**config.mk**
```make
export PLATFORM = asap7
export DESIGN_NAME = lcd_status_writer
export DESIGN_NICKNAME = d
export VERILOG_FILES = /design/src/rtl/lcd_status_writer.sv
export SDC_FILE = /design/constraint.sdc
export NUM_CORES = 1
export LEC_CHECK = 0
export BUFFER_PORTS_ARGS = -buffer_cell BUFx4_ASAP7_75t_R
export CORE_ASPECT_RATIO = 0.9
export CORE_MARGIN = 1
export CORE_UTILIZATION = 35
export CORNER = WC
export DETAILED_ROUTE_END_ITERATION = 12
export MAX_ROUTING_LAYER = M5
export PLACE_DENSITY = 0.59
export RECOVER_POWER = 25
export SLEW_MARGIN = 20
export SYNTH_ARGS = -nofsm -noshare
export SYNTH_HDL_FRONTEND = slang
export SYNTH_SLANG_ARGS = --single-unit
```
**constraint.sdc**
```tcl
# times in ps, capacitances in fF
create_clock -name clock -period 575 [get_ports clock]
set_input_delay 115 -clock clock [delete_from_list [all_inputs] [get_ports clock]]
set_output_delay 115 -clock clock [all_outputs]
set_load 0.5 [all_outputs]
```
**src/rtl/lcd_status_writer.sv**
```systemverilog
// lcd_status_writer
//
// Builds a 32-character, two-line status page
// ("PLAYER <n1><n2>", "SCORE <hundreds><tens><units>") and streams it to a
// slow character-LCD controller. A page is rewritten after reset and
// whenever the name or score input differs from what is on the display.
//
// Ports:
//   clock       system clock
//   resetn      asynchronous active-low reset
//   name[15:0]  two ASCII characters, [15:8] first; 8'h00 shows as a blank
//   score[7:0]  unsigned score 0..255, shown in decimal
//   ascii_data  character to the controller; holds its value between writes
//   lcd_we      one-cycle write strobe
//   lcd_reset   one-cycle clear/home strobe
//   busy        high for the whole duration of a page refresh
//   fsm_state   current FSM state, for observation only
//
// Strobe protocol: there is no backpressure. lcd_reset and lcd_we are
// single-cycle pulses, and ascii_data is valid in the same cycle as lcd_we.
// After every pulse the block idles for GAP cycles, so the controller must
// accept one command per GAP+1 cycles.

module lcd_status_writer #(
  parameter int GAP = 50000
) (
  input  logic        clock,
  input  logic        resetn,
  input  logic [15:0] name,
  input  logic [7:0]  score,
  output logic [7:0]  ascii_data,
  output logic        lcd_we,
  output logic        lcd_reset,
  output logic        busy,
  output logic [2:0]  fsm_state
);

  localparam logic [19:0] GAP_LOAD = 20'(GAP);

  typedef enum logic [2:0] {
    IDLE    = 3'd0,
    CONVERT = 3'd1,
    CLEAR   = 3'd2,
    WAIT    = 3'd3,
    SEND    = 3'd4
  } state_t;

  state_t      state;
  logic        pending;
  logic [15:0] snap_name;
  logic [7:0]  snap_score;
  logic [19:0] dd;        // double-dabble register: {hund, tens, units, binary}
  logic [2:0]  cnv_cnt;
  logic [19:0] gap_cnt;
  logic [5:0]  idx;       // page position 0..32; 32 means the page is done

  assign fsm_state = state;

  // One double-dabble step: add 3 to any BCD digit >= 5, then shift left.
  logic [19:0] dd_adj;
  logic [19:0] dd_next;

  always_comb begin
    dd_adj = dd;
    if (dd[11:8]  >= 4'd5) dd_adj[11:8]  = dd[11:8]  + 4'd3;
    if (dd[15:12] >= 4'd5) dd_adj[15:12] = dd[15:12] + 4'd3;
    if (dd[19:16] >= 4'd5) dd_adj[19:16] = dd[19:16] + 4'd3;
    dd_next = {dd_adj[18:0], 1'b0};
  end

  // After eight steps the three BCD digits sit in dd[19:8].
  logic [3:0] hund;
  logic [3:0] tens;
  logic [3:0] units;
  logic [7:0] hund_c;
  logic [7:0] tens_c;
  logic [7:0] units_c;
  logic [7:0] name_hi;
  logic [7:0] name_lo;

  assign hund  = dd[19:16];
  assign tens  = dd[15:12];
  assign units = dd[11:8];

  // Leading-zero blanking: hundreds when zero, tens only when both are zero.
  assign hund_c  = (hund == 4'd0) ? 8'h20 : {4'h3, hund};
  assign tens_c  = (hund == 4'd0 && tens == 4'd0) ? 8'h20 : {4'h3, tens};
  assign units_c = {4'h3, units};

  assign name_hi = (snap_name[15:8] == 8'h00) ? 8'h20 : snap_name[15:8];
  assign name_lo = (snap_name[7:0]  == 8'h00) ? 8'h20 : snap_name[7:0];

  logic [7:0] page_char;

  always_comb begin
    page_char = 8'h20;
    case (idx)
      6'd0:    page_char = "P";
      6'd1:    page_char = "L";
      6'd2:    page_char = "A";
      6'd3:    page_char = "Y";
      6'd4:    page_char = "E";
      6'd5:    page_char = "R";
      6'd7:    page_char = name_hi;
      6'd8:    page_char = name_lo;
      6'd16:   page_char = "S";
      6'd17:   page_char = "C";
      6'd18:   page_char = "O";
      6'd19:   page_char = "R";
      6'd20:   page_char = "E";
      6'd22:   page_char = hund_c;
      6'd23:   page_char = tens_c;
      6'd24:   page_char = units_c;
      default: page_char = 8'h20;
    endcase
  end

  always_ff @(posedge clock or negedge resetn) begin
    if (!resetn) begin
      state      <= IDLE;
      pending    <= 1'b1;
      snap_name  <= 16'h0000;
      snap_score <= 8'h00;
      dd         <= 20'h00000;
      cnv_cnt    <= 3'd0;
      gap_cnt    <= 20'h00000;
      idx        <= 6'd0;
      ascii_data <= 8'h20;
      lcd_we     <= 1'b0;
      lcd_reset  <= 1'b0;
      busy       <= 1'b0;
    end else begin
      case (state)
        IDLE: begin
          // Inputs are compared against the last snapshot only here, so any
          // change made during a refresh is picked up once it finishes.
          if (pending || ({name, score} != {snap_name, snap_score})) begin
            snap_name  <= name;
            snap_score <= score;
            dd         <= {12'h000, score};
            cnv_cnt    <= 3'd0;
            pending    <= 1'b0;
            busy       <= 1'b1;
            state      <= CONVERT;
          end
        end

        CONVERT: begin
          dd      <= dd_next;
          cnv_cnt <= cnv_cnt + 3'd1;
          if (cnv_cnt == 3'd7) begin
            lcd_reset <= 1'b1;
            state     <= CLEAR;
          end
        end

        CLEAR: begin
          lcd_reset <= 1'b0;
          gap_cnt   <= GAP_LOAD;
          idx       <= 6'd0;
          state     <= WAIT;
        end

        WAIT: begin
          // The counter is loaded with GAP on entry, so leaving at 1 gives
          // exactly GAP cycles in this state.
          if (gap_cnt == 20'd1) begin
            if (idx == 6'd32) begin
              busy  <= 1'b0;
              state <= IDLE;
            end else begin
              lcd_we     <= 1'b1;
              ascii_data <= page_char;
              state      <= SEND;
            end
          end else begin
            gap_cnt <= gap_cnt - 20'd1;
          end
        end

        SEND: begin
          lcd_we  <= 1'b0;
          idx     <= idx + 6'd1;
          gap_cnt <= GAP_LOAD;
          state   <= WAIT;
        end

        default: begin
          lcd_we    <= 1'b0;
          lcd_reset <= 1'b0;
          busy      <= 1'b0;
          state     <= IDLE;
        end
      endcase
    end
  end

endmodule

```
**asap7_excerpts/config.mk**
```make
# Some lines of asap7/config.mk
# A value set with ?= is a default, which the design's own settings replace.
export DONT_USE_CELLS          = *x1p*_ASAP7* *xp*_ASAP7*
export DONT_USE_CELLS          += SDF* ICG*
export IO_PLACER_H             ?= M4
export IO_PLACER_V             ?= M5
export MIN_ROUTING_LAYER       ?= M2
export MIN_CLK_ROUTING_LAYER   ?= M4
export MAX_ROUTING_LAYER       ?= M7
```
**asap7_excerpts/tech.lef**
```lef
# Some lines of asap7/lef/asap7_tech_1x_201209.lef
LAYER M1
  TYPE ROUTING ;
  DIRECTION VERTICAL ;
  PITCH 0.036 ;
  WIDTH 0.018 ;
END M1
LAYER M2
  TYPE ROUTING ;
  DIRECTION HORIZONTAL ;
  WIDTH 0.018 ;
  PITCH 0.045 0.036 ;
END M2
LAYER M3
  TYPE ROUTING ;
  DIRECTION VERTICAL ;
  PITCH 0.036 ;
  WIDTH 0.018 ;
END M3
LAYER M4
  TYPE ROUTING ;
  DIRECTION HORIZONTAL ;
  PITCH 0.048 ;
  WIDTH 0.024 ;
END M4
LAYER M5
  TYPE ROUTING ;
  DIRECTION VERTICAL ;
  PITCH 0.048 ;
  WIDTH 0.024 ;
END M5
LAYER M6
  TYPE ROUTING ;
  DIRECTION HORIZONTAL ;
  PITCH 0.064 ;
  WIDTH 0.032 ;
END M6
LAYER M7
  TYPE ROUTING ;
  DIRECTION VERTICAL ;
  PITCH 0.064 ;
  WIDTH 0.032 ;
  TYPE ROUTING ;
  DIRECTION VERTICAL ;
END M7
# Some lines of asap7/lef/asap7sc7p5t_28_R_1x_220121a.lef
SITE asap7sc7p5t
  CLASS CORE ;
  SIZE 0.054 BY 0.270 ;
END asap7sc7p5t
```
**asap7_excerpts/setRC.tcl**
```tcl
# Some lines of asap7/setRC.tcl
# Resistance in kohm and capacitance in fF, per um of wire. Final timing uses extracted values instead.
set_layer_rc -layer M2 -resistance 4.62311E-02 -capacitance 1.84542E-01
set_layer_rc -layer M3 -resistance 3.63251E-02 -capacitance 1.53955E-01
set_layer_rc -layer M4 -resistance 2.03083E-02 -capacitance 1.89434E-01
set_layer_rc -layer M5 -resistance 1.93005E-02 -capacitance 1.71593E-01
set_layer_rc -layer M6 -resistance 1.18619E-02 -capacitance 1.76146E-01
set_layer_rc -layer M7 -resistance 1.25311E-02 -capacitance 1.47030E-01
set_wire_rc -signal -resistance 3.23151E-02 -capacitance 1.73323E-01
set_wire_rc -clock -resistance 5.13971E-02 -capacitance 1.44549E-01
```
**asap7_excerpts/cells.lib**
```liberty
/* Parts of the Liberty data used for synthesis and timing (excerpt, values as in the source).
   Cells: for some kinds of gate, the type with the most instances after synthesis of run 1. It also
   covers part of the worst setup path after layout of run 1. Delay tables are given for some arcs
   of that path. Of an arc's conditions, only those that set its delay on the path are kept. The
   other tables are samples, cut to their first index points. All files have the units and
   conditions of the first. Other cells, attributes and tables are omitted. */
/* asap7/lib/NLDM/asap7sc7p5t_AO_RVT_SS_nldm_211120.lib.gz */
library (asap7sc7p5t_AO_RVT_SS_nldm_211120) {
  delay_model : table_lookup;
  capacitive_load_unit (1,ff);
  leakage_power_unit : "1pW";
  time_unit : "1ps";
  voltage_unit : "1V";
  nom_temperature : 100;
  nom_voltage : 0.63;
  operating_conditions (PVT_0P63V_100C) {
    process : 1;
    temperature : 100;
    voltage : 0.63;
  }
  lu_table_template (delay_template_7x7_x1) {
    variable_1 : input_net_transition;
    variable_2 : total_output_net_capacitance;
  }
  cell (AO21x2_ASAP7_75t_R) {
    area : 0.10206;
    pin (Y) {
      direction : output;
      function : "(A1 * A2) + (B)";
      timing () {
        related_pin : "A2";
        timing_sense : positive_unate;
        timing_type : combinational;
        cell_rise (delay_template_7x7_x1) {
          index_1 ("5, 10, 20, 40, 80, 160, 320");
          index_2 ("1.44, 2.88, 5.76, 11.52, 23.04, 46.08, 92.16");
          values ( \
            "29.2561, 35.0156, 45.091, 63.985, 101.076, 174.937, 322.461", \
            "30.8623, 36.6639, 46.7387, 65.6354, 102.738, 176.552, 324.034", \
            "34.1196, 39.844, 49.9204, 68.8349, 105.937, 179.806, 327.33", \
            "40.4318, 46.1308, 56.1774, 75.0412, 112.165, 186.048, 333.577", \
            "50.1129, 56.0026, 66.2054, 85.094, 122.195, 196.065, 343.613", \
            "63.6053, 69.4848, 80.0407, 98.9546, 136.114, 209.82, 357.257", \
            "81.7048, 88.4968, 99.2418, 118.255, 155.463, 229.616, 377.345" \
          );
        }
      }
    }
    pin (A1) {
      direction : input;
      capacitance : 0.514953;
      rise_capacitance : 0.514953;
      fall_capacitance : 0.508024;
    }
    pin (A2) {
      direction : input;
      capacitance : 0.529686;
      rise_capacitance : 0.529686;
      fall_capacitance : 0.529582;
    }
    pin (B) {
      direction : input;
      capacitance : 0.530288;
      rise_capacitance : 0.526534;
      fall_capacitance : 0.530288;
    }
  }
}
/* asap7/lib/NLDM/asap7sc7p5t_OA_RVT_SS_nldm_211120.lib.gz */
library (asap7sc7p5t_OA_RVT_SS_nldm_211120) {
  lu_table_template (delay_template_7x7_x1) {
    variable_1 : input_net_transition;
    variable_2 : total_output_net_capacitance;
  }
  power_lut_template (power_template_7x7_x1) {
    variable_1 : input_transition_time;
    variable_2 : total_output_net_capacitance;
  }
  cell (OA21x2_ASAP7_75t_R) {
    area : 0.10206;
    leakage_power () {
      value : 2495.68;
    }
    pin (Y) {
      direction : output;
      function : "(A1 * B) + (A2 * B)";
      internal_power () {
        related_pin : "B";
        when : "(!A1 * A2)";
        rise_power (power_template_7x7_x1) {
          index_1 ("5, 10");
          index_2 ("1.44, 2.88");
          values ( \
            "0.137654, 0.143701", \
            "0.135728, 0.141562" \
          );
        }
      }
    }
    pin (A1) {
      direction : input;
      capacitance : 0.513005;
      rise_capacitance : 0.508331;
      fall_capacitance : 0.513005;
    }
    pin (A2) {
      direction : input;
      capacitance : 0.542924;
      rise_capacitance : 0.542924;
      fall_capacitance : 0.542145;
    }
    pin (B) {
      direction : input;
      capacitance : 0.531608;
      rise_capacitance : 0.531608;
      fall_capacitance : 0.525547;
    }
  }
  cell (OA22x2_ASAP7_75t_R) {
    area : 0.1458;
    pin (Y) {
      direction : output;
      function : "(A1 * B1) + (A1 * B2) + (A2 * B1) + (A2 * B2)";
      timing () {
        related_pin : "A1";
        timing_sense : positive_unate;
        timing_type : combinational;
        when : "(!A2 * B1 * !B2)";
        cell_rise (delay_template_7x7_x1) {
          index_1 ("5, 10, 20, 40, 80, 160, 320");
          index_2 ("1.44, 2.88, 5.76, 11.52, 23.04, 46.08, 92.16");
          values ( \
            "31.5985, 37.4285, 47.5961, 66.5598, 103.687, 177.52, 324.879", \
            "33.1347, 38.9874, 49.1384, 68.106, 105.237, 179.073, 326.456", \
            "36.5329, 42.3736, 52.5181, 71.5043, 108.628, 182.471, 329.857", \
            "43.4633, 49.1956, 59.3064, 78.2874, 115.392, 189.28, 336.523", \
            "54.1552, 60.0854, 70.3504, 89.3036, 126.424, 200.306, 347.721", \
            "69.1658, 75.3211, 85.7165, 104.714, 142.023, 215.927, 363.311", \
            "89.867, 96.6188, 107.328, 126.57, 163.739, 237.765, 385.3" \
          );
        }
      }
    }
    pin (A1) {
      direction : input;
      capacitance : 0.505509;
      rise_capacitance : 0.501384;
      fall_capacitance : 0.505509;
    }
    pin (A2) {
      direction : input;
      capacitance : 0.543659;
      rise_capacitance : 0.543593;
      fall_capacitance : 0.543659;
    }
    pin (B1) {
      direction : input;
      capacitance : 0.46075;
      rise_capacitance : 0.46075;
      fall_capacitance : 0.460359;
    }
    pin (B2) {
      direction : input;
      capacitance : 0.51334;
      rise_capacitance : 0.51334;
      fall_capacitance : 0.508141;
    }
  }
}
/* asap7/lib/NLDM/asap7sc7p5t_SEQ_RVT_SS_nldm_220123.lib */
library (asap7sc7p5t_SEQ_RVT_SS_nldm_220123) {
  power_lut_template (passive_power_template_7x1) {
    variable_1 : input_transition_time;
  }
  cell (DFFASRHQNx1_ASAP7_75t_R) {
    area : 0.37908;
    leakage_power () {
      value : 4004.39;
    }
    pin (QN) {
      direction : output;
      function : "IQN";
    }
    pin (CLK) {
      direction : input;
      capacitance : 0.433982;
      rise_capacitance : 0.433982;
      fall_capacitance : 0.433396;
      internal_power () {
        when : "(!D * !RESETN * !SETN * !QN)";
        rise_power (passive_power_template_7x1) {
          index_1 ("5, 10");
          values ( \
            "0.212268, 0.210696" \
          );
        }
      }
    }
    pin (D) {
      direction : input;
      capacitance : 0.527811;
      rise_capacitance : 0.527811;
      fall_capacitance : 0.521693;
    }
    pin (RESETN) {
      direction : input;
      capacitance : 0.704025;
      rise_capacitance : 0.704025;
      fall_capacitance : 0.701066;
    }
    pin (SETN) {
      direction : input;
      capacitance : 1.02641;
      rise_capacitance : 1.02641;
      fall_capacitance : 1.0259;
    }
    ff (IQN,IQNN) {
      clear : "!SETN";
      clocked_on : "CLK";
      next_state : "!D";
      preset : "!RESETN";
    }
  }
}
/* asap7/lib/NLDM/asap7sc7p5t_SIMPLE_RVT_SS_nldm_211120.lib.gz */
library (asap7sc7p5t_SIMPLE_RVT_SS_nldm_211120) {
  lu_table_template (delay_template_7x7_x1) {
    variable_1 : input_net_transition;
    variable_2 : total_output_net_capacitance;
  }
  cell (AND5x1_ASAP7_75t_R) {
    area : 0.11664;
    pin (Y) {
      direction : output;
      function : "(A * B * C * D * E)";
      timing () {
        related_pin : "A";
        timing_sense : positive_unate;
        timing_type : combinational;
        cell_rise (delay_template_7x7_x1) {
          index_1 ("5, 10, 20, 40, 80, 160, 320");
          index_2 ("5.76, 11.52, 23.04, 46.08, 92.16, 184.32, 368.64");
          values ( \
            "84.2674, 122.048, 195.987, 343.292, 637.623, 1226.16, 2403.26", \
            "85.2722, 123.07, 196.967, 344.279, 638.637, 1227.22, 2404.28", \
            "87.4629, 125.267, 199.185, 346.488, 640.855, 1229.38, 2406.51", \
            "92.9698, 130.766, 204.685, 351.999, 646.333, 1234.93, 2411.97", \
            "103.052, 140.857, 214.813, 362.128, 656.462, 1245.23, 2422.16", \
            "117.388, 156.116, 230.314, 377.585, 671.954, 1260.45, 2437.55", \
            "138.902, 177.246, 252.105, 399.992, 694.49, 1282.96, 2460.06" \
          );
        }
      }
    }
    pin (A) {
      direction : input;
      capacitance : 0.481024;
      rise_capacitance : 0.479277;
      fall_capacitance : 0.481024;
    }
    pin (B) {
      direction : input;
      capacitance : 0.433086;
      rise_capacitance : 0.433086;
      fall_capacitance : 0.423627;
    }
    pin (C) {
      direction : input;
      capacitance : 0.431762;
      rise_capacitance : 0.431762;
      fall_capacitance : 0.420615;
    }
    pin (D) {
      direction : input;
      capacitance : 0.431474;
      rise_capacitance : 0.431474;
      fall_capacitance : 0.420947;
    }
    pin (E) {
      direction : input;
      capacitance : 0.469494;
      rise_capacitance : 0.469494;
      fall_capacitance : 0.456673;
    }
  }
  cell (NAND2x1_ASAP7_75t_R) {
    area : 0.08748;
    leakage_power () {
      value : 1019.9;
    }
    pin (Y) {
      direction : output;
      function : "(!A) + (!B)";
    }
    pin (A) {
      direction : input;
      capacitance : 0.924899;
      rise_capacitance : 0.924899;
      fall_capacitance : 0.89242;
    }
    pin (B) {
      direction : input;
      capacitance : 0.924444;
      rise_capacitance : 0.924352;
      fall_capacitance : 0.924444;
    }
  }
}
```
# After elaboration in Yosys (flattened, before gate mapping)
# Cells that the tools add are included.
# totals
reg_bits,88
latch_bits,0
ram_bits,0
romBits,0
in_bits,26
output_inout_bits,14
elab_cells,108
memories,0
# classes
add_sub_neg,6
n_mul,0
div,0
magnitude_cmp,3
eq_ne,29
shift,0
muxes,29
bitwise_logic,4
reduce_logical,25
# ops
cell,n
one-hot mux 8 bit (14 select lines),1
one-hot mux 20 bit (2 select lines),2
"== test 6 x 5 -> 1 bit, second input constant",8
two-way mux 20 bit,2
inequality test 24 bit,1
"== test 20 x 1 -> 1 bit, second input constant",1
"subtractor 20 x 1 -> 20 bit, second input constant",1
"== test 6 x 3 -> 1 bit, second input constant",3
two-way mux 3 bit,6
logical NOT 8 bit,2
two-way mux 8 bit,2
"== test 6 x 2 -> 1 bit, second input constant",2
">= comparator 4 x 3 -> 1 bit, second input constant",3
"inequality test 2 bit, second input constant",6
one-hot mux 3 bit (4 select lines),1
one-hot mux 6 bit (2 select lines),1
two-way mux 5 bit,2
AND reduction 3 bit,3
OR reduction 3 bit,3
"adder 4 x 2 -> 4 bit, second input constant",2
logical NOT 4 bit,2
two-way mux 4 bit,2
AND reduction 2 bit,4
"adder 6 x 1 -> 6 bit, second input constant",1
20 further kinds,35

# Depth between registers and ports, before layout
# Gate-level depths: netlist of run 1.
# depth
ltp_word,4
ltp_mapped,8
ltp_nobuf,6

# Worst setup path before layout of run 1
# No wires, ideal clock.
# synth_timing
kind,flip-flop to flip-flop
startpoint,register snap_name[4]
endpoint,register snap_name[11]
setup_ps,34.0
t_arrival_ps,418.4
required_time_ps,541.0
slack_ps,122.6
path_stages_with_launch,8
n_path_buf,2
synth_period_minus_slack_ps,452.4
path_cell_list,DFFASRHQNx1 > XOR2x2 > AND4x1 > AND5x2 > AO21x2 > BUFx6f > BUFx6f > OA21x2
# synth_between
elab_chain_len,3
# synth_lines
item,line,rtl
"start, declared",50,logic [15:0] snap_name;
"start signal, assigned",138,snap_name <= name;
inequality test 24 bit,137,"if (pending || ({name, score} != {snap_name, snap_score})) begin"
logical OR 1 bit,137,
AND reduction 2 bit (no source line),n/a,
# Every way passes these cells.
# A chain may end at the register's enable or synchronous reset.

# Final worst setup path of run 1
# layout_timing
startpoint,register snap_name[11]
endpoint,register snap_score[4]
# layout_between
elab_chain_len,3
# layout_lines
item,line,rtl
inequality test 24 bit,137,
logical OR 1 bit,137,
AND reduction 2 bit (no source line),n/a,
"end signal, assigned",139,snap_score <= score;
"end, declared",51,logic [7:0] snap_score;
# Every way passes these cells.

# Cells and area after synthesis of run 1, for the excerpt's cell types
# synth_cells_by_type
cell_type,n,total_area_um2
DFFASRHQNx1,88,33.359
OA21x2,61,6.226
NAND2x1,53,4.636
AND5x1,4,0.467
AO21x2,3,0.306
OA22x2,1,0.146
types not in the excerpt (34),320,32.251
total,530,77.391

# Cell delays on the worst setup path of the routed design of run 1
# With extracted wires. A load is pins plus wire; the timer also models wire resistance, so a delay can differ from the table's value at that load.
# layout_path_start
kind,flip-flop to flip-flop
launch_clk_at_ps,96.0
# layout_arcs
cell_type,pins,edges,wire_delay_in_ps,in_slew_ps,output_load_fF,arc_delay_ps,t_out_ps
DFFASRHQNx1,CLK to QN,rise to rise,0.0,43.0,5.59,130.7,226.7
OA22x2,A1 to Y,rise to rise,1.1,101.6,0.64,54.9,282.6
AND5x1,A to Y,rise to rise,0.1,16.5,1.03,55.6,338.3
AND5x2,C to Y,rise to rise,0.1,29.0,3.17,67.1,405.6
AO21x2,A2 to Y,rise to rise,0.7,37.5,1.23,38.8,445.0
BUFx6f,A to Y,rise to rise,0.1,17.4,42.79,61.5,506.6
OA21x2,A2 to Y,rise to rise,16.2,128.0,0.73,55.7,578.5
# layout_capture
t_arrival_ps,578.6
required_time_ps,642.2
slack_ps,63.6

==> metrics.md, run 1 <==
| Metric | Value |
|---|---|
| Status | `complete, but fails checks` |
| Failing checks | `max-slew violations` |
| Chip width | `17.7 um` |
| Worst hold stages | `2` |
| Hold Crit Class | `in2reg` |
| WP depth | `6` |
| Ys flop type | `DFFASRHQNx1` |
| Crit path DAT | `579 ps` |
| Vias/cell | `7.05` |
| H-tree levels | `3` |
| Largest delay share family, worst path | `compound AO/OA/AOI/OAI gates` |
| R2R cell count | `6` |
| Period minus WS final | `511 ps` |
| Top post-synthesis cells by area | `DFFASRHQNx1 43%, OA21x2 8.0%, NAND2x1 6.0%, AO21x1 4.2%, OAI22x1 3.8%` |
| GRT overflow | `0` |
| Total Routed Length | `1510 um` |
| Post-DRT Antenna Nets | `0` |
| Power Density | `7520 nW/um2` |
| #FFs+latches synth | `88` |
| Fin. max-slew vios | `62` |
| Most numerous cell in the Yosys netlist | `DFFASRHQNx1` |
| Chip height | `16.1 um` |
| Worst vdd ir | `2.50 mV` |
| RSZ-0062 raised after global routing | `false` |
| Core outline area | `215 um2` |
| Path type of the worst setup path | `reg2reg` |
| Bufs and invs on worst path | `1` |
| Critical R2R Launch | `snap_name[11]` |
| Slowest-stage cell, CP | `DFFASRHQNx1` |
| Maxcap violations | `0` |
| LEAKAGE | `0.900 uW` |
| CTS Sinks | `88` |
| Top Ports | `40` |
| GRT Total Usage | `8.58%` |
| Worst path required time | `642 ps` |
| Synth Cell Area | `77.4 um2` |
| Share of cells above drive strength 1 | `30.9%` |
| Synth Instances | `530` |
| # resized after CTS | `0` |
| Die area | `285 um2` |
| Critical path launch point type | `flop` |
| ANT cells | `0` |
| Setup Skew | `7.49 ps` |
| # hold bufs at CTS | `0` |
| Critical Path Start | `snap_name[11]` |
| Row cnt | `51` |
| Critical Path, Cell by Cell | `OA22x2 -> AND5x1 -> AND5x2 -> AO21x2 -> BUFx6f -> OA21x2` |
| Pin count of the biggest net entering global routing | `62` |
| Hold Crit Start | `name[8]` |
| TNS Setup | `0 ps` |
| TritonCTS clock tree | `done` |
| Max Fanout on Critical Path | `49` |
| Critical path endpoint category | `flop` |
| Final hold violations | `0` |
| Post-synth top cells | `88 x DFFASRHQNx1, 61 x OA21x2, 53 x NAND2x1, 39 x INVx1, 37 x AO21x1` |
| Clock Path Buffers | `2` |
| Synthesized area per cell | `0.146 um2` |
| DRT Pass-1 Iters | `3` |
| Routed len/inst | `2.00 um` |
| Max-Slew Margin vs Limit | `-34.8%` |
| First-pass GRT wire length | `2490 um` |
| Area Overhead vs Synth | `13.5%` |
| DRT iter0 DRCs | `128` |
| Initial Util | `36.0%` |
| CTS buffer count | `9` |
| Period utilization | `88.9%` |
| Area leader, netlist | `DFFASRHQNx1` |
| Top cell type's share of synthesized area | `43.1%` |
| Worst-Skew Late Latency | `96 ps` |
| Final Setup Violations | `0` |
| Fmax | `1960 MHz` |
| Sequential area share after synthesis | `43.1%` |
| Reg clk slew, reported paths | `43 ps` |
| IO Port Bufs | `39` |
| YS warnings | `1` |
| Distinct cells, synth | `40` |
| Drt drc | `0` |
| Ys async rst share | `100%` |
| DR vias | `5304` |
| Root Buffer | `BUFx4` |
| Placed Cells | `735` |
| Delay of the slowest critical-path stage | `131 ps` |
| Post-layout net count | `672` |
| Vias in the first global route | `4923` |
| Layout Cells excl Fill | `752` |
| GPL Wtd Cong | `0.613` |
| Worst-Margin Slew | `431 ps` |
| Post-CTS Setup Inserts | `0` |
| Post-DP HPWL | `1080 um` |
[logic make-up (layout without fill, tap and decap cells)]
group	Yosys count	in the layout	share of synthesized area [%]
xor+xnor	28	28	5.90
flops	88	88	43.1
simple gates	176	176	21.4
buf+inv	76	109	6.25
other cells	1	88	0.0565
compound gates	161	161	23.3
[metrics by stage]
step / instance area [um2] / total power (uW) / worst slack (ps) / hold WS, ps / utilization [%]
4_1_cts: 87.7 / 662 / 68.3 / 54.7 / 40.8
3_5_place_dp: 86.2 / 583 / 51.8 / 82.4 / 40.1
3_3_place_gp: 86.2 / 579 / 54.0 / 83.1 / 40.1
6_report: 87.9 / 661 / 63.6 / 59.4 / 40.9
5_1_grt: 87.9 / 690 / 51.5 / 50.2 / 40.9
2_1_floorplan: 81.2 / 547 / 123 / 72.2 / -
[where the power goes]
| part | switching [uW] | leakage (uW) | internal [uW] |
|---|---|---|---|
| clock | 51.7 | 0.0240 | 26.8 |
| sequential | 63.5 | 0.199 | 191 |
| combinational | 156 | 0.677 | 171 |
[path summary, 6_finish.rpt]
check / end / slack (ps)
min in group asynchronous: snap_name[13] / 115
max in group asynchronous: gap_cnt[17] / 260
hold / removal: snap_name[8] / 59
setup reg to reg: snap_score[4] / 64
setup / recovery: snap_score[4] / 64
hold reg to reg: dd[8] / 80
[metal layers]
layer / part of all wire (%) / GRT usage [%] / routed length (um) / vias to the layer above
M7: 0 / - / 0 / -
M3: 47 / 12.4 / 712 / 260
M1: - / - / - / 1981
M5: 1.9 / 1.44 / 29 / 0
M4: 7.2 / 1.77 / 108 / 31
M6: 0 / - / 0 / 0
M2: 43 / 16.7 / 655 / 3032
[state kept, by name, summed over array words and instances, names as in the netlist]
signal / flops
dd: 20
gap_cnt: 20
snap_name: 16
ascii_data: 8
snap_score: 8
idx: 6
cnv_cnt: 3
fsm_state: 3
busy: 1
lcd_reset: 1
lcd_we: 1
pending: 1
[final cells by class]
cell class | instances | area [um2]
timing repair buffer | 53 | 5.22
fill | 1075 | 127
tie | 88 | 3.85
inverter | 41 | 1.85
clock inverter | 6 | 0.554
tap | 102 | 2.97
multi-input combinational | 365 | 39.1
clock buffer | 9 | 0.919
sequential | 88 | 33.4
[placed cells by master (no fill, tap or decap), types with 13 or more instances in the layout]
cell type    count
AND4x1          13
NOR2x1          28
INVx1           39
TIEHIx1         88
OAI22x1         20
AO21x1          37
NAND2x1         53
DFFASRHQNx1     88
OR3x1           14
AND2x2          21
OA21x2          61
AND3x1          21
XOR2x2          16
BUFx4           47
Note: power is estimated with default switching activity, not from simulation.
==> run 2, diff against run 1 <==
--- a/config.mk
+++ b/config.mk
@@ -10,6 +10,7 @@
 export CORE_MARGIN = 1
 export CORE_UTILIZATION = 35
 export CORNER = WC
+export CTS_BUF_LIST = BUFx8_ASAP7_75t_R
 export DETAILED_ROUTE_END_ITERATION = 12
 export MAX_ROUTING_LAYER = M5
 export PLACE_DENSITY = 0.59
==> metrics.md, run 2 (synthesis results as in run 1) <==
| Metric | Value |
|---|---|
| Drt drc | `0 (unchanged)` |
| Final Setup Violations | `0 (unchanged)` |
| Worst flop-to-flop path endpoint | `snap_score[4] (unchanged)` |
| Critical path launch point type | `flop (unchanged)` |
| # hold bufs at CTS | `0 (unchanged)` |
| CTS Sinks | `88 (unchanged)` |
| DR vias | `5315 (was 5304)` |
| TNS Setup | `0 ps (unchanged)` |
| Clock Path Buffers | `2 (unchanged)` |
| GRT Total Usage | `8.62% (was 8.58%)` |
| Setup Skew | `5.62 ps (was 7.49 ps)` |
| Crit path DAT | `558 ps (was 579 ps)` |
| P_int | `409 uW (was 389 uW)` |
| Bufs and invs on worst path | `1 (unchanged)` |
| LEAKAGE | `0.915 uW (was 0.900 uW)` |
| CTS buffer count | `9 (unchanged)` |
| TritonCTS clock tree | `done (unchanged)` |
| Routed len/inst | `2.01 um (was 2.00 um)` |
| Sw Share | `40.0% (was 41.0%)` |
| Max Fanout on Critical Path | `49 (unchanged)` |
| Clock power frac | `14.6% (was 11.9%)` |
| Commonest non-fill, non-tap cells in the layout | `88 x DFFASRHQNx1, 88 x TIEHIx1, 61 x OA21x2 (unchanged)` |
| Path type of the worst setup path | `reg2reg (unchanged)` |
| Power Density | `7720 nW/um2 (was 7520 nW/um2)` |
| H-tree levels | `3 (unchanged)` |
| WP depth | `6 (unchanged)` |
| Sequential share of power | `37.4% (was 38.6%)` |
| Die area | `285 um2 (unchanged)` |
| Post-DRT Antenna Nets | `0 (unchanged)` |
| Max-Slew Margin vs Limit | `-33.8% (was -34.8%)` |
| Worst vdd ir | `2.57 mV (was 2.50 mV)` |
| Delay of the slowest critical-path stage | `125 ps (was 131 ps)` |
| P_sw | `273 uW (was 271 uW)` |
| Share of cells above drive strength 1 | `30.9% (unchanged)` |
| Critical Path Start | `snap_name[11] (unchanged)` |
| IO Port Bufs | `39 (unchanged)` |
| Area Overhead vs Synth | `14.4% (was 13.5%)` |
| Post-CTS Setup Inserts | `0 (unchanged)` |
| DRT Pass-1 Iters | `4 (was 3)` |
| Post-DP HPWL | `1080 um (unchanged)` |
| Vias/cell | `7.07 (was 7.05)` |
| Initial Util | `36.0% (unchanged)` |
| Largest delay share family, worst path | `compound AO/OA/AOI/OAI gates (unchanged)` |
| Period utilization | `88.6% (was 88.9%)` |
| Worst-Margin Slew | `428 ps (was 431 ps)` |
| Fmax | `1960 MHz (about the same)` |
| Status | `complete, but fails checks (unchanged)` |
| Row cnt | `51 (unchanged)` |
| Post-layout net count | `672 (unchanged)` |
| DRT iter0 DRCs | `117 (was 128)` |
| Root Buffer | `BUFx8 (was BUFx4)` |
| Top flop regs | `dd x20, gap_cnt x20, snap_name x16 (unchanged)` |
| GRT overflow | `0 (unchanged)` |
| Worst-Skew Late Latency | `79 ps (was 96 ps)` |
| Total Routed Length | `1510 um (about the same)` |
| Post-DP Area | `86.2 um2 (unchanged)` |
| Slowest-stage cell, CP | `DFFASRHQNx1 (unchanged)` |
| Comb pwr share | `48.0% (was 49.5%)` |
| End of the critical path | `snap_score[4] (unchanged)` |
| Critical Path, Cell by Cell | `OA22x2 -> AND5x1 -> AND5x2 -> AO21x2 -> BUFx6f -> OA21x2 (unchanged)` |
| Maxcap violations | `0 (unchanged)` |
| Vias in the first global route | `4939 (was 4923)` |
| Worst path required time | `624 ps (was 642 ps)` |
| Filler Cells Inserted | `1078 (was 1075)` |
| Fin. max-slew vios | `62 (unchanged)` |
| RSZ-0062 raised after global routing | `false (unchanged)` |
| Final hold violations | `0 (unchanged)` |
| Post-layout power | `683 uW (was 661 uW)` |
| # resized after CTS | `0 (unchanged)` |
| Chip width | `17.7 um (unchanged)` |
| Post-route cell area | `88.5 um2 (was 87.9 um2)` |
| Core outline area | `215 um2 (unchanged)` |
| Reg2Reg Setup Slack | `66 ps (was 64 ps)` |
| First-pass GRT wire length | `2490 um (about the same)` |
| Hold Crit Class | `in2reg (unchanged)` |
| Chip height | `16.1 um (unchanged)` |
| Critical path endpoint category | `flop (unchanged)` |
| GPL Wtd Cong | `0.613 (unchanged)` |
| Top Ports | `40 (unchanged)` |
| Pin count of the biggest net entering global routing | `62 (unchanged)` |
| R2R cell count | `6 (unchanged)` |
| Reg clk slew, reported paths | `28 ps (was 43 ps)` |
| Failing checks | `max-slew violations (unchanged)` |
| ANT cells | `0 (unchanged)` |
| Period minus WS final | `509 ps (was 511 ps)` |
| Critical R2R Launch | `snap_name[11] (unchanged)` |
run 2: cell types whose count changed in the layout (fill, tap and decap cells not counted):
cell   change
BUFx8      +9
BUFx4      -9
run 2: worst min-delay path by stage:
stage,slack (ps),end,cells past startpoint,from
floorplan,72,ascii_data[5],0,resetn
global placement,83,gap_cnt[10],1,gap_cnt[10]
detailed placement,82,gap_cnt[10],1,gap_cnt[10]
CTS,78,snap_name[8],2,name[8]
global route,76,snap_name[8],2,name[8]
finish,81,snap_name[8],2,name[8]
run 2: through the flow:
step | utilization [%] | std cells | hold slack [ps] | setup WS, ps
floorplan | - | 617 | 72.2 | 123
global placement | 40.1 | 735 | 83.1 | 54.0
detailed placement | 40.1 | 735 | 82.4 | 51.8
CTS | 41.1 | 750 | 77.5 | 71.8
global route | 41.2 | 752 | 76.4 | 55.9
finish | 41.2 | 752 | 81.1 | 65.8
run 2: metal layers:
layer | share of wire (%) | wire length, um | track usage (%)
M2 | 43 | 647 | 16.6
M3 | 47 | 715 | 12.5
M4 | 7.9 | 119 | 1.77
M5 | 2.0 | 31 | 1.61
M6 | 0 | 0 | -
M7 | 0 | 0 | -
run 2: power groups by stage:
stage | combinational, uW | clock, uW | sequential, uW
floorplan | 307 | 0 | 240
global placement | 322 | 0 | 257
detailed placement | 324 | 0 | 259
CTS | 326 | 102 | 256
global route | 346 | 106 | 260
finish | 328 | 99.9 | 256
run 2: cell type report:
cell class / count / area, um2 / share of cell area [%]
Clock inverter: 6 / 0.554 / 0.626
Tap cell: 102 / 2.97 / 3.36
Inverter: 41 / 1.85 / 2.09
Tie cell: 88 / 3.85 / 4.35
Timing Repair Buffer: 53 / 5.22 / 5.90
Sequential cell: 88 / 33.4 / 37.7
Clock buffer: 9 / 1.57 / 1.78
Multi-Input combinational cell: 365 / 39.1 / 44.2
run 2: worst reg2reg max path, stage delays in order, from the launching register on:
cell and delay (ps):
DFFASRHQNx1 125, OA22x2 56, AND5x1 56, AND5x2 67
AO21x2 39, BUFx6f 60, OA21x2 76
==> run 3, diff against run 2 <==
--- a/config.mk
+++ b/config.mk
@@ -10,10 +10,10 @@
 export CORE_MARGIN = 1
 export CORE_UTILIZATION = 35
 export CORNER = WC
-export CTS_BUF_LIST = BUFx8_ASAP7_75t_R
+export CTS_BUF_LIST = BUFx4_ASAP7_75t_R BUFx8_ASAP7_75t_R
 export DETAILED_ROUTE_END_ITERATION = 12
 export MAX_ROUTING_LAYER = M5
-export PLACE_DENSITY = 0.59
+export PLACE_DENSITY = 0.61
 export RECOVER_POWER = 25
 export SLEW_MARGIN = 20
 export SYNTH_ARGS = -nofsm -noshare
==> constraint.sdc (replaced) <==
# times in ps, capacitances in fF
create_clock -name clock -period 423 [get_ports clock]
set_input_delay 84.6 -clock clock [delete_from_list [all_inputs] [get_ports clock]]
set_output_delay 84.6 -clock clock [all_outputs]
set_load 0.5 [all_outputs]
==> metrics.md, run 3 (synthesis results as in run 1) <==
| Metric | Value |
|---|---|
| Post-layout power | `1010 uW (was 683 uW)` |
| Sw Share | `39.8% (was 40.0%)` |
| Reg clk slew, reported paths | `44 ps (was 28 ps)` |
| Final hold violations | `0 (unchanged)` |
| Initial Util | `36.0% (unchanged)` |
| Fmax | `2240 MHz (was 1960 MHz)` |
| Pin count of the biggest net entering global routing | `49 (was 62)` |
| Fin. max-slew vios | `49 (was 62)` |
| Period utilization | `106% (was 88.6%)` |
| DR vias | `5813 (was 5315)` |
| P_int | `607 uW (was 409 uW)` |
| Max Fanout on Critical Path | `10 (was 49)` |
| Final Setup Violations | `49 (was 0)` |
| Top flop regs | `dd x20, gap_cnt x20, snap_name x16 (unchanged)` |
| Delay of the slowest critical-path stage | `104 ps (was 125 ps)` |
| Vias in the first global route | `5349 (was 4939)` |
| Max-Slew Margin vs Limit | `-9.01% (was -33.8%)` |
| Power Density | `10300 nW/um2 (was 7720 nW/um2)` |
| Setup Skew | `8.16 ps (was 5.62 ps)` |
| CTS Sinks | `88 (unchanged)` |
| Hold Crit Class | `in2reg (unchanged)` |
| Post-DP HPWL | `1240 um (was 1080 um)` |
| RSZ-0062 raised after global routing | `true (was false)` |
| Top Ports | `40 (unchanged)` |
| Maxcap violations | `0 (unchanged)` |
| Worst path required time | `492 ps (was 624 ps)` |
| Share of cells above drive strength 1 | `42.2% (was 30.9%)` |
| Post-layout net count | `784 (was 672)` |
| Core outline area | `215 um2 (unchanged)` |
| Sequential share of power | `31.2% (was 37.4%)` |
| First-pass GRT wire length | `2670 um (was 2490 um)` |
| Vias/cell | `6.72 (was 7.07)` |
| Chip height | `16.1 um (unchanged)` |
| Commonest non-fill, non-tap cells in the layout | `90 x BUFx2, 88 x DFFASRHQNx1, 88 x TIEHIx1 (was 88 x DFFASRHQNx1, 88 x TIEHIx1, 61 x OA21x2)` |
| TNS Setup | `-816 ps (was 0 ps)` |
| Failing checks | `max-slew violations, negative setup slack (was max-slew violations)` |
| Filler Cells Inserted | `1089 (was 1078)` |
| Critical path launch point type | `flop (unchanged)` |
| GRT Total Usage | `9.25% (was 8.62%)` |
| CTS buffer count | `9 (unchanged)` |
| Total Routed Length | `1650 um (was 1510 um)` |
| P_sw | `402 uW (was 273 uW)` |
| GRT overflow | `0 (unchanged)` |
| Worst-Skew Late Latency | `98 ps (was 79 ps)` |
| H-tree levels | `3 (unchanged)` |
| Comb pwr share | `57.6% (was 48.0%)` |
| Clock Path Buffers | `2 (unchanged)` |
| Worst vdd ir | `3.06 mV (was 2.57 mV)` |
| DRT iter0 DRCs | `89 (was 117)` |
| Path type of the worst setup path | `reg2reg (unchanged)` |
| Critical Path, Cell by Cell | `XOR2x1 -> AND5x1 -> AND5x2 -> AO31x2 -> BUFx6f -> AO21x1 -> OA21x2 (was OA22x2 -> AND5x1 -> AND5x2 -> AO21x2 -> BUFx6f -> OA21x2)` |
| Period minus WS final | `447 ps (was 509 ps)` |
| IO Port Bufs | `39 (unchanged)` |
| ANT cells | `0 (unchanged)` |
| Chip width | `17.7 um (unchanged)` |
| Critical path endpoint category | `flop (unchanged)` |
| Worst-Margin Slew | `349 ps (was 428 ps)` |
| LEAKAGE | `1.11 uW (was 0.915 uW)` |
| Hold slack final | `28.0 ps (was 81.1 ps)` |
| Status | `complete, but fails checks (unchanged)` |
| GPL Wtd Cong | `0.601 (was 0.613)` |
| Most common cell after layout, fill and taps aside | `BUFx2` |
| Area Overhead vs Synth | `26.8% (was 14.4%)` |
| Die area | `285 um2 (unchanged)` |
| Root Buffer | `BUFx4 (was BUFx8)` |
| Crit path DAT | `516 ps (was 558 ps)` |
| Post-DRT Antenna Nets | `0 (unchanged)` |
| TritonCTS clock tree | `done (unchanged)` |
| Slack of the critical path | `-24.4 ps (was 65.8 ps)` |
| Routed len/inst | `1.91 um (was 2.01 um)` |
| DRT Pass-1 Iters | `3 (was 4)` |
| Slowest-stage cell, CP | `DFFASRHQNx1 (unchanged)` |
| Clock power frac | `11.2% (was 14.6%)` |
| Row cnt | `51 (unchanged)` |
| Drt drc | `0 (unchanged)` |
[run 3: changes by cell type in the layout (fill, tap and decap cells not counted), sizes merged]
| cell | previous run | this run |
|---|---|---|
| BUF | 62 | 173 |
| INV | 47 | 48 |
| OA31 | 1 | 2 |
[run 3: path summary, 6_finish.rpt]
path	startpoint	end	slack, ps	depth (start not counted)
max	snap_score[0]	cnv_cnt[2]	-24	7
min	name[8]	snap_name[8]	28	2
max reg2reg	snap_score[0]	cnv_cnt[2]	-24	7
min reg2reg	dd[7]	dd[8]	81	1
max in group asynchronous	resetn	gap_cnt[18]	186	2
min in group asynchronous	resetn	ascii_data[3]	60	1
[run 3: timing repair]
action / CTS / global route
gates cloned: 2 / 1
setup buffers: 6 / 14
pin swaps: 8 / 12
resized for setup: 11 / 8
endpoints found under the hold margin: 0 / 0
setup endpoints to repair: 51 / 63
hold buffers: 0 / 0
[run 3: through the flow]
| step | util [%] | cells | instance area (um2) | setup WS [ps] |
|---|---|---|---|---|
| after floorplan | - | 617 | 81.7 | -21.5 |
| after global placement | 43.7 | 826 | 93.9 | -35.1 |
| after detailed placement | 43.7 | 826 | 93.9 | -36.7 |
| after CTS | 44.9 | 850 | 96.4 | -22.8 |
| after global routing | 45.7 | 865 | 98.1 | -36.6 |
| final | 45.7 | 865 | 98.1 | -24.4 |
[run 3: per-layer routing]
layer | up-vias | track usage (%) | routed length, um | part of all wire (%)
M7 | - | - | 0 | 0
M2 | 3268 | 17.4 | 697 | 42
M5 | 0 | 1.60 | 29 | 1.8
M1 | 2207 | - | - | -
M4 | 29 | 1.95 | 134 | 8.1
M3 | 309 | 13.8 | 786 | 48
M6 | 0 | - | 0 | 0
[run 3: final cells by class]
class	instances	area, um2	share of cell area [%]
clock inverter	7	0.685	0.698
clock buffer	9	0.919	0.936
sequential	88	33.4	34.0
tap	102	2.97	3.03
inverter	41	1.94	1.98
tie	88	3.85	3.92
multi-input combinational	366	39.9	40.6
timing repair buffer	164	14.6	14.8
[run 3: worst max-delay path, delay by kind of cell (launching register included)]
kind	cells	cell delay, ps
AO/OA/AOI/OAI	3	100
XOR/XNOR	1	40
buffers and inverters	1	38
flip-flops	1	104
AND/OR/NAND/NOR	2	136
[run 3: power groups by stage]
stage	Clock [uW]	Sequential (uW)	Combinational [uW]
after global routing	121	320	610
after floorplan	0	326	428
after detailed placement	0	322	551
after global placement	0	321	546
after CTS	115	316	565
final	114	315	582
